## config.mk

```make
export PLATFORM = asap7
export DESIGN_NAME = alu_mc
export DESIGN_NICKNAME = d
export VERILOG_FILES = /design/src/rtl/alu_mc.sv
export SDC_FILE = /design/constraint.sdc
export NUM_CORES = 2
export LEC_CHECK = 0
export ABC_AREA = 0
export BUFFER_PORTS_ARGS = -buffer_cell BUFx2_ASAP7_75t_R
export CAP_MARGIN = 20
export CORE_MARGIN = 1
export CORE_UTILIZATION = 65
export CORNER = BC
export DETAILED_ROUTE_END_ITERATION = 8
export PLACE_DENSITY = 0.85
export SLEW_MARGIN = 20
export SYNTH_ARGS = -nofsm -noshare
export SYNTH_HDL_FRONTEND = slang
export SYNTH_SLANG_ARGS = --single-unit
```

## constraint.sdc

```tcl
# times in ps, capacitances in fF
create_clock -name clk -period 1170 [get_ports clk]
set_clock_uncertainty 20 [all_clocks]
set_input_delay 351 -clock clk [delete_from_list [all_inputs] [get_ports clk]]
set_output_delay 351 -clock clk [all_outputs]
set_load 0.5 [all_outputs]
```

## src/rtl/alu_mc.sv

```systemverilog
// ---------------------------------------------------------------------------
// alu_mc - parametrised multicycle ALU for the EX stage.
//
// Logic, arithmetic, compare and shift operations complete in one cycle.
// Signed MUL and DIV run iteratively (one bit per cycle) and finish in
// exactly W+1 cycles from the accepting edge. Results and flags are
// registered and hold until the next completion or reset.
//
// Ports
//   clk            rising-edge clock
//   reset          asynchronous, active-high reset
//   start          request; sampled only while busy == 0
//   FS[4:0]        function select
//   S, T [W-1:0]   operands
//   SHAMT[SW-1:0]  shift amount
//   busy           iterative operation in progress
//   done           one-cycle pulse: Y_hi/Y_lo/flags valid
//   Y_hi [W-1:0]   product high / remainder (0 for single-cycle ops)
//   Y_lo [W-1:0]   product low / quotient / ALU result
//   C, V, N, Z     carry, overflow, negative, zero flags
//   DZ             divide-by-zero flag
// ---------------------------------------------------------------------------
module alu_mc #(
  parameter int unsigned W  = 32,
  parameter int unsigned SW = $clog2(W)
) (
  input  logic          clk,
  input  logic          reset,
  input  logic          start,
  input  logic [4:0]    FS,
  input  logic [W-1:0]  S,
  input  logic [W-1:0]  T,
  input  logic [SW-1:0] SHAMT,
  output logic          busy,
  output logic          done,
  output logic [W-1:0]  Y_hi,
  output logic [W-1:0]  Y_lo,
  output logic          C,
  output logic          V,
  output logic          N,
  output logic          Z,
  output logic          DZ
);

  localparam logic [4:0] FS_ADD  = 5'h02;
  localparam logic [4:0] FS_ADDU = 5'h03;
  localparam logic [4:0] FS_SUB  = 5'h04;
  localparam logic [4:0] FS_SUBU = 5'h05;
  localparam logic [4:0] FS_SLT  = 5'h06;
  localparam logic [4:0] FS_SLTU = 5'h07;
  localparam logic [4:0] FS_AND  = 5'h08;
  localparam logic [4:0] FS_OR   = 5'h09;
  localparam logic [4:0] FS_XOR  = 5'h0A;
  localparam logic [4:0] FS_NOR  = 5'h0B;
  localparam logic [4:0] FS_SRL  = 5'h0C;
  localparam logic [4:0] FS_SRA  = 5'h0D;
  localparam logic [4:0] FS_SLL  = 5'h0E;
  localparam logic [4:0] FS_MUL  = 5'h1E;
  localparam logic [4:0] FS_DIV  = 5'h1F;

  typedef enum logic [1:0] {IDLE, MUL, DIV, FIX} state_t;

  state_t        state, state_nxt;
  logic [SW-1:0] cnt;
  logic          op_div;
  logic [W-1:0]  s_q, t_q;
  logic [W-1:0]  acc_hi, acc_lo, mag_t;
  logic [W-1:0]  abs_s, abs_t;

  assign busy  = (state != IDLE);
  assign abs_s = S[W-1] ? -S : S;
  assign abs_t = T[W-1] ? -T : T;

  // -------------------------------------------------------------------------
  // FSM next state
  // -------------------------------------------------------------------------
  always_comb begin
    state_nxt = state;
    case (state)
      IDLE: begin
        if (start) begin
          if (FS == FS_MUL)      state_nxt = MUL;
          else if (FS == FS_DIV) state_nxt = DIV;
        end
      end
      MUL, DIV: begin
        if (cnt == SW'(W - 1)) state_nxt = FIX;
      end
      FIX:     state_nxt = IDLE;
      default: state_nxt = IDLE;
    endcase
  end

  always_ff @(posedge clk or posedge reset) begin
    if (reset) state <= IDLE;
    else       state <= state_nxt;
  end

  // -------------------------------------------------------------------------
  // Single-cycle ALU, evaluated on the live inputs at the accepting edge
  // -------------------------------------------------------------------------
  logic [W-1:0] alu_res;
  logic         alu_c, alu_v;
  logic [W:0]   sum_w, diff_w;
  // Shifts are done one bit wider so the extra bit catches the last bit
  // shifted out; with SHAMT==0 that bit is naturally 0.
  logic [W:0]   sll_w, srl_w, sra_w;
  logic         lt_s, lt_u;

  always_comb begin
    alu_res = '0;
    alu_c   = 1'b0;
    alu_v   = 1'b0;
    sum_w   = {1'b0, S} + {1'b0, T};
    diff_w  = {1'b0, S} + {1'b0, ~T} + (W + 1)'(1);
    sll_w   = {1'b0, T} << SHAMT;
    srl_w   = {T, 1'b0} >> SHAMT;
    sra_w   = $signed({T, 1'b0}) >>> SHAMT;
    lt_s    = $signed(S) < $signed(T);
    lt_u    = S < T;
    case (FS)
      FS_ADD: begin
        alu_res = sum_w[W-1:0];
        alu_c   = sum_w[W];
        alu_v   = (S[W-1] == T[W-1]) && (sum_w[W-1] != S[W-1]);
      end
      FS_ADDU: begin
        alu_res = sum_w[W-1:0];
        alu_c   = sum_w[W];
      end
      FS_SUB: begin
        alu_res = diff_w[W-1:0];
        alu_c   = diff_w[W];
        alu_v   = (S[W-1] != T[W-1]) && (diff_w[W-1] != S[W-1]);
      end
      FS_SUBU: begin
        alu_res = diff_w[W-1:0];
        alu_c   = diff_w[W];
      end
      FS_SLT:  alu_res = {{(W-1){1'b0}}, lt_s};
      FS_SLTU: alu_res = {{(W-1){1'b0}}, lt_u};
      FS_AND:  alu_res = S & T;
      FS_OR:   alu_res = S | T;
      FS_XOR:  alu_res = S ^ T;
      FS_NOR:  alu_res = ~(S | T);
      FS_SRL: begin
        alu_res = srl_w[W:1];
        alu_c   = srl_w[0];
      end
      FS_SRA: begin
        alu_res = sra_w[W:1];
        alu_c   = sra_w[0];
      end
      FS_SLL: begin
        alu_res = sll_w[W-1:0];
        alu_c   = sll_w[W];
      end
      default: ;
    endcase
  end

  // -------------------------------------------------------------------------
  // Iteration datapath. acc_hi:acc_lo is shared: product accumulator with the
  // multiplier shifting out of acc_lo, or remainder:quotient for division.
  // -------------------------------------------------------------------------
  logic [W:0]   mul_sum, div_shift, div_diff;
  logic [W-1:0] mul_hi_nxt, mul_lo_nxt, div_hi_nxt, div_lo_nxt;
  logic         div_ge;

  always_comb begin
    mul_sum    = {1'b0, acc_hi} + (acc_lo[0] ? {1'b0, mag_t} : '0);
    mul_hi_nxt = mul_sum[W:1];
    mul_lo_nxt = {mul_sum[0], acc_lo[W-1:1]};
    div_shift  = {acc_hi, acc_lo[W-1]};
    div_diff   = div_shift - {1'b0, mag_t};
    div_ge     = ~div_diff[W];
    div_hi_nxt = div_ge ? div_diff[W-1:0] : div_shift[W-1:0];
    div_lo_nxt = {acc_lo[W-2:0], div_ge};
  end

  // -------------------------------------------------------------------------
  // Sign correction and flags for the FIX cycle
  // -------------------------------------------------------------------------
  logic [2*W-1:0] prod, prod_s;
  logic [W-1:0]   fix_hi, fix_lo;
  logic           fix_neg, fix_v, fix_n, fix_z, fix_dz, div_ovf;

  always_comb begin
    fix_neg = s_q[W-1] ^ t_q[W-1];
    prod    = {acc_hi, acc_lo};
    prod_s  = fix_neg ? -prod : prod;
    div_ovf = (s_q == {1'b1, {(W-1){1'b0}}}) && (t_q == '1);
    fix_hi  = '0;
    fix_lo  = '0;
    fix_v   = 1'b0;
    fix_dz  = 1'b0;
    if (!op_div) begin
      fix_hi = prod_s[2*W-1:W];
      fix_lo = prod_s[W-1:0];
    end else if (t_q == '0) begin
      fix_hi = s_q;
      fix_lo = '1;
      fix_dz = 1'b1;
    end else begin
      // Most-negative / -1 needs no special path: the unsigned quotient
      // magnitude 2^(W-1) already reads as -2^(W-1) and is not negated.
      fix_lo = fix_neg  ? -acc_lo : acc_lo;
      fix_hi = s_q[W-1] ? -acc_hi : acc_hi;
      fix_v  = div_ovf;
    end
    fix_n = op_div ? fix_lo[W-1] : fix_hi[W-1];
    fix_z = ~|{fix_hi, fix_lo};
  end

  // -------------------------------------------------------------------------
  // Registers
  // -------------------------------------------------------------------------
  always_ff @(posedge clk or posedge reset) begin
    if (reset) begin
      cnt    <= '0;
      op_div <= 1'b0;
      s_q    <= '0;
      t_q    <= '0;
      acc_hi <= '0;
      acc_lo <= '0;
      mag_t  <= '0;
      done   <= 1'b0;
      Y_hi   <= '0;
      Y_lo   <= '0;
      C      <= 1'b0;
      V      <= 1'b0;
      N      <= 1'b0;
      Z      <= 1'b0;
      DZ     <= 1'b0;
    end else begin
      done <= 1'b0;
      case (state)
        IDLE: begin
          if (start) begin
            if (FS == FS_MUL || FS == FS_DIV) begin
              s_q    <= S;
              t_q    <= T;
              op_div <= (FS == FS_DIV);
              cnt    <= '0;
              acc_hi <= '0;
              acc_lo <= abs_s;
              mag_t  <= abs_t;
            end else begin
              Y_hi <= '0;
              Y_lo <= alu_res;
              C    <= alu_c;
              V    <= alu_v;
              N    <= alu_res[W-1];
              Z    <= ~|alu_res;
              DZ   <= 1'b0;
              done <= 1'b1;
            end
          end
        end
        MUL: begin
          acc_hi <= mul_hi_nxt;
          acc_lo <= mul_lo_nxt;
          cnt    <= cnt + SW'(1);
        end
        DIV: begin
          acc_hi <= div_hi_nxt;
          acc_lo <= div_lo_nxt;
          cnt    <= cnt + SW'(1);
        end
        FIX: begin
          Y_hi <= fix_hi;
          Y_lo <= fix_lo;
          C    <= 1'b0;
          V    <= fix_v;
          N    <= fix_n;
          Z    <= fix_z;
          DZ   <= fix_dz;
          done <= 1'b1;
        end
        default: ;
      endcase
    end
  end

endmodule

```

After elaboration in Yosys (flattened, before gate mapping)
Cells that the tools add are included.

storage, ports and cells
  register bits after elaboration = 238
  bits in writable memories = 0
  bits in latches = 0
  word-level logic and storage cells = 148
  input bits = 77
  memory bits (read-only) = 0
  memories = 0

cells by class
  $lt $le $gt $ge = 2
  bitwise gates (word level) = 7
  mux-type cells = 57
  multipliers = 0
  add/subtract/negate cells = 11
  reduce and logical (&&, ||, !) cells = 22
  eq/ne operators = 30
  shifts and indexed selects = 3
  div/mod/pow operators = 0

operator list
  operator                                                               count
  32-bit 2-to-1 mux                                                      18
  32-bit case mux with 11 select lines                                   1
  32-bit case mux with 3 select lines                                    2
  32-bit negation                                                        4
  32-bit case mux with 2 select lines                                    2
  32-bit by 32-bit adder with 33-bit output                              3
  32-bit equality test, second input constant                            2
  32-bit < comparator                                                    2
  64-bit 2-to-1 mux                                                      1
  64-bit negation                                                        1
  32-bit inverter                                                        2
  64-bit OR reduction                                                    1
  5-bit by 4-bit equality test with 1-bit output, second input constant  7
  33-bit by 1-bit adder with 33-bit output, second input constant        1
  32-bit by 5-bit << shifter with 33-bit output                          1
  33-bit by 5-bit right shift with 33-bit output                         1
  33-bit by 5-bit >>> shifter with 33-bit output                         1
  33-bit by 32-bit subtractor with 33-bit output                         1
  32-bit bitwise AND                                                     1
  32-bit zero test                                                       1
  32-bit bitwise OR                                                      1
  32-bit OR reduction                                                    1
  32-bit bitwise XOR                                                     1
  5-bit by 3-bit equality test with 1-bit output, second input constant  4
  27 further kinds                                                       72

Logic depth before layout (Yosys ltp)
  depth in word-level cells = 9
  depth in mapped cells = 22

Worst setup path before layout
Ideal clock, no wire load.

  path type = input port to flip-flop
  from = input port T[4]
  to = register mag_t[29]
  path slack = 422.7 ps
  cell stages on the path = 13
  path buffers = 1
  arrival time = 712.7 ps
  library setup time = 14.6 ps
  path through = BUFx6f > OR5x1 > OR5x1 > OR3x2 > OR3x2 > OR3x2 > OR4x2 > OR3x2 > OR5x1 > OR3x2 > NAND2x1 > XNOR2x2 > OA21x2

on the way
  longest elaborated chain between the ends = 2

RTL lines
  what                  line  RTL
  start, declared       32    input logic [W-1:0] T,
  32-bit negation       72    assign abs_t = T[W-1] ? -T : T;
  32-bit 2-to-1 mux     72
  end signal, assigned  247   mag_t <= abs_t;
  end, declared         67    logic [W-1:0] acc_hi, acc_lo, mag_t;

Every way passes these cells.
A chain may end at the register's enable or synchronous reset.

Worst setup path in the final report
  from = input port SHAMT[2]
  to = register Z

on the way
  longest elaborated chain between the ends = 7
  elaborated cells on any way between the ends = 9
  classes of those cells = shift: 3; mux: 4; reduce/logical: 2

RTL lines
  what                                                                    line  RTL
  start, declared                                                         33    input logic [SW-1:0] SHAMT,
  33-bit by 5-bit right shift with 33-bit output (tied with other cells)  117   srl_w = {T, 1'b0} >> SHAMT;
  32-bit case mux with 11 select lines *                                  121   case (FS)
  32-bit OR reduction *                                                   254   Z <= ~|alu_res;
  1-bit zero test *                                                       254
  1-bit 2-to-1 mux *                                                      240   if (FS == FS_MUL || FS == FS_DIV) begin
  1-bit 2-to-1 mux *                                                      239   if (start) begin
  1-bit case mux with 2 select lines *                                    237   case (state)
  end signal, assigned                                                    254
  end signal, assigned                                                    276   Z <= fix_z;
  end, declared                                                           41    output logic Z,

Mark *: on every way between the ends. The rest lies on a longest branch, timed or not. The select of a mux whose other input is x is not followed.

==> flow_summary.ini <==
[routing]
dr.pass1.iters = 5
top_layer = M7
route.m3.wl_mm = 7.196
drtAntennaViolNets = 0
route.detailed.drc = 0
vias = 43080
via_per_inst = 9.912
drt-m2-wl_mm = 3.948
drt_iter0_drc = 1507
m4WireLength_mm = 3.017
routed_wl_mm = 15.06
wl_per_cell_um = 3.466

[job]
drv_cap = 0

[clocking]
cts_repair_resize_count = 0
hold_buffers = 0
clk_pin_slew_worst_paths_ps = 14
numCtsBuffers = 15
cts-root-buf = BUFx8
insertion_delay_ps = 72
postCtsSetupRepairBufs = 0
htreeDepth = 1
clk_path_buf_depth = 3
cts_tree = built
numClockSinks = 237

[synth]
yosysTopAreaCell = DFFASRHQNx1
syn_inst = 4049
synth_commonest_cells = 359 x BUFx2, 349 x OA21x2, 305 x AO21x1
ys_ff_latch = 237
yosys_warnings = 1
yosysTopAreaCellShare = 0.1855
synthArstFlopShare = 1.000
synth_most_common_cell = BUFx2
ys_seq_area_frac = 0.1855
netlist_area_um2 = 484.3
syn_area_per_cell_um2 = 0.1196
synth_cell_type_count = 47
synth_area_leaders = DFFASRHQNx1 19%, XNOR2x2 9.2%, OA21x2 7.4%
synthFlopType = DFFASRHQNx1

[floorplanning]
core_area_um2 = 736.3
die-area_um2 = 858.3
num_rows = 100
initial_core_util = 0.6578
die_x_um = 29.30
ios = 148
die_height_um = 29.30

[placed_design]
place.gp.congestion = 0.7476
io_buffers = 147
hpwlAfterDp_mm = 11.26

[min_path]
min_path_type = flip-flop to flip-flop
hold_path_end = Y_hi[16]$_DFFE_PP0P_
holdPathStages = 1
hold_start = Y_hi[16]$_DFFE_PP0P_

[cells_and_area]
nNetsFinal = 4168
drive_above_1_share = 0.3978
area_growth_pct = 1.719
diodes = 0

[global_route]
track_usage = 0.1999
grt_overflow_total = 0
grt_pass1_vias = 35330
grt_pass1_wl_mm = 21.40
grt_max_degree = 98

[worst_setup_path]
reg2reg_depth = 12
required_ps = 1199
r2r_end = acc_hi[30]$_DFFE_PP0P_
r2r_slack_ps = 586
cp-start-kind = input port
r2r_start = acc_hi[8]$_DFFE_PP0P_
cp.arrival_ps = 841
crit_type = input port to flip-flop
crit_path_max_fanout = 62
end_kind = flip-flop

[timing]
tns_ps = 0
rsz0062_at_grt = no
slew_violations = 0
fmax_ghz = 1.231
worst_pin_slew_ps = 252.5
period_minus_slack_ps = 812.2
max_slew_margin = 0.2108
setup_viol = 0
hold_violations = 0
finalCritPeriodShare = 0.6942

[power_and_ir_drop]
leakagePower_uw = 0.3003
power.density_nw_per_um2 = 6673
peakVddDrop_v = 0.004449
p_total_uw = 3287

[status]
status = finished clean
layout make-up:
type / count / area, um2
sequential: 237 / 89.84
inverter: 268 / 11.75
fill: 3962 / 243.6
tie: 237 / 10.37
clock buffer: 17 / 4.782
multi-input combinational: 3158 / 353.6
timing repair buffer: 170 / 13.50
clock inverter: 8 / 1.487
tap: 251 / 7.319
placed cells by master (no fill, tap or decap), types with 147 or more instances in the layout:
cell	synthesis	final
OA21x2	349	349
AO21x1	305	305
XNOR2x2	278	278
NAND2x1	275	273
INVx1	268	267
DFFASRHQNx1	237	237
TIEHIx1	1	237
OA211x2	231	231
AND2x2	221	221
OR3x1	187	187
AND3x1	147	147
flip-flops by register name, summed over array words and instances, names as in the netlist:
register,count
Y_hi,32
Y_lo,32
acc_hi,32
acc_lo,32
s_q,32
t_q,32
mag_t,31
cnt,5
state,2
C,1
DZ,1
N,1
V,1
Z,1
done,1
op_div,1
worst max path at each step:
stage	from	to	slack, ps
final	SHAMT[2]	Z$_DFFE_PP0P_	358
after global routing	SHAMT[2]	Z$_DFFE_PP0P_	371
after CTS	SHAMT[2]	Z$_DFFE_PP0P_	389
after detailed placement	SHAMT[2]	Z$_DFFE_PP0P_	323
after global placement	SHAMT[2]	Z$_DFFE_PP0P_	323
after floorplan	reset	C$_DFFE_PP0P_	349
worst max-delay path, cell delays in order:
cell and delay, ps:
BUFx2 67, NOR2x1 110, AO222x2 65, AO221x1 28, AND2x2 18, OR4x1 27, AOI221x1 17, AND4x1 26
AND5x1 33, AND5x1 29, AND4x1 23, AO221x1 18
metal layers:
metal  GRT usage  vias to the layer above
M3        0.4070                     5217
M2        0.4244                    22620
M1             -                    14470
M7      0.004531                        -
M5       0.06237                       34
M6     0.0009993                       10
M4       0.08224                      721
logic make-up (layout without fill, tap and decap cells):
| kind of cell | after synthesis | in the layout | share of synthesized area |
|---|---|---|---|
| adder cells (fa/ha/maj) | 93 | 93 | 0.02580 |
| XOR/XNOR | 319 | 319 | 0.1057 |
| AND/OR/NAND/NOR | 1288 | 1288 | 0.2456 |
| buffers and inverters | 653 | 463 | 0.08456 |
| flip-flops | 237 | 237 | 0.1855 |
| other | 1 | 237 | 0.00009031 |
| AO/OA/AOI/OAI | 1458 | 1458 | 0.3528 |
through the flow:
step                      cells  area, um2  utilization  worst slack [ps]  hold slack, ps
after CTS                  4345      492.3       0.6687             389.4           18.98
after global routing       4346      492.6       0.6691             370.7           19.71
after floorplan            4285      494.6            -             348.7           17.37
final                      4346      492.6       0.6691             357.8           18.82
after global placement     4319      485.7       0.6597             322.8           18.56
after detailed placement   4320      486.1       0.6601             322.7           18.88
power by group:
group	internal, uW	total [uW]	switching [uW]	leakage, uW
combinational	1250	2320	1070	0.267
clock	121	245	124	0.00549
sequential	461	722	261	0.0276
Power figures use the tool's default switching activity.
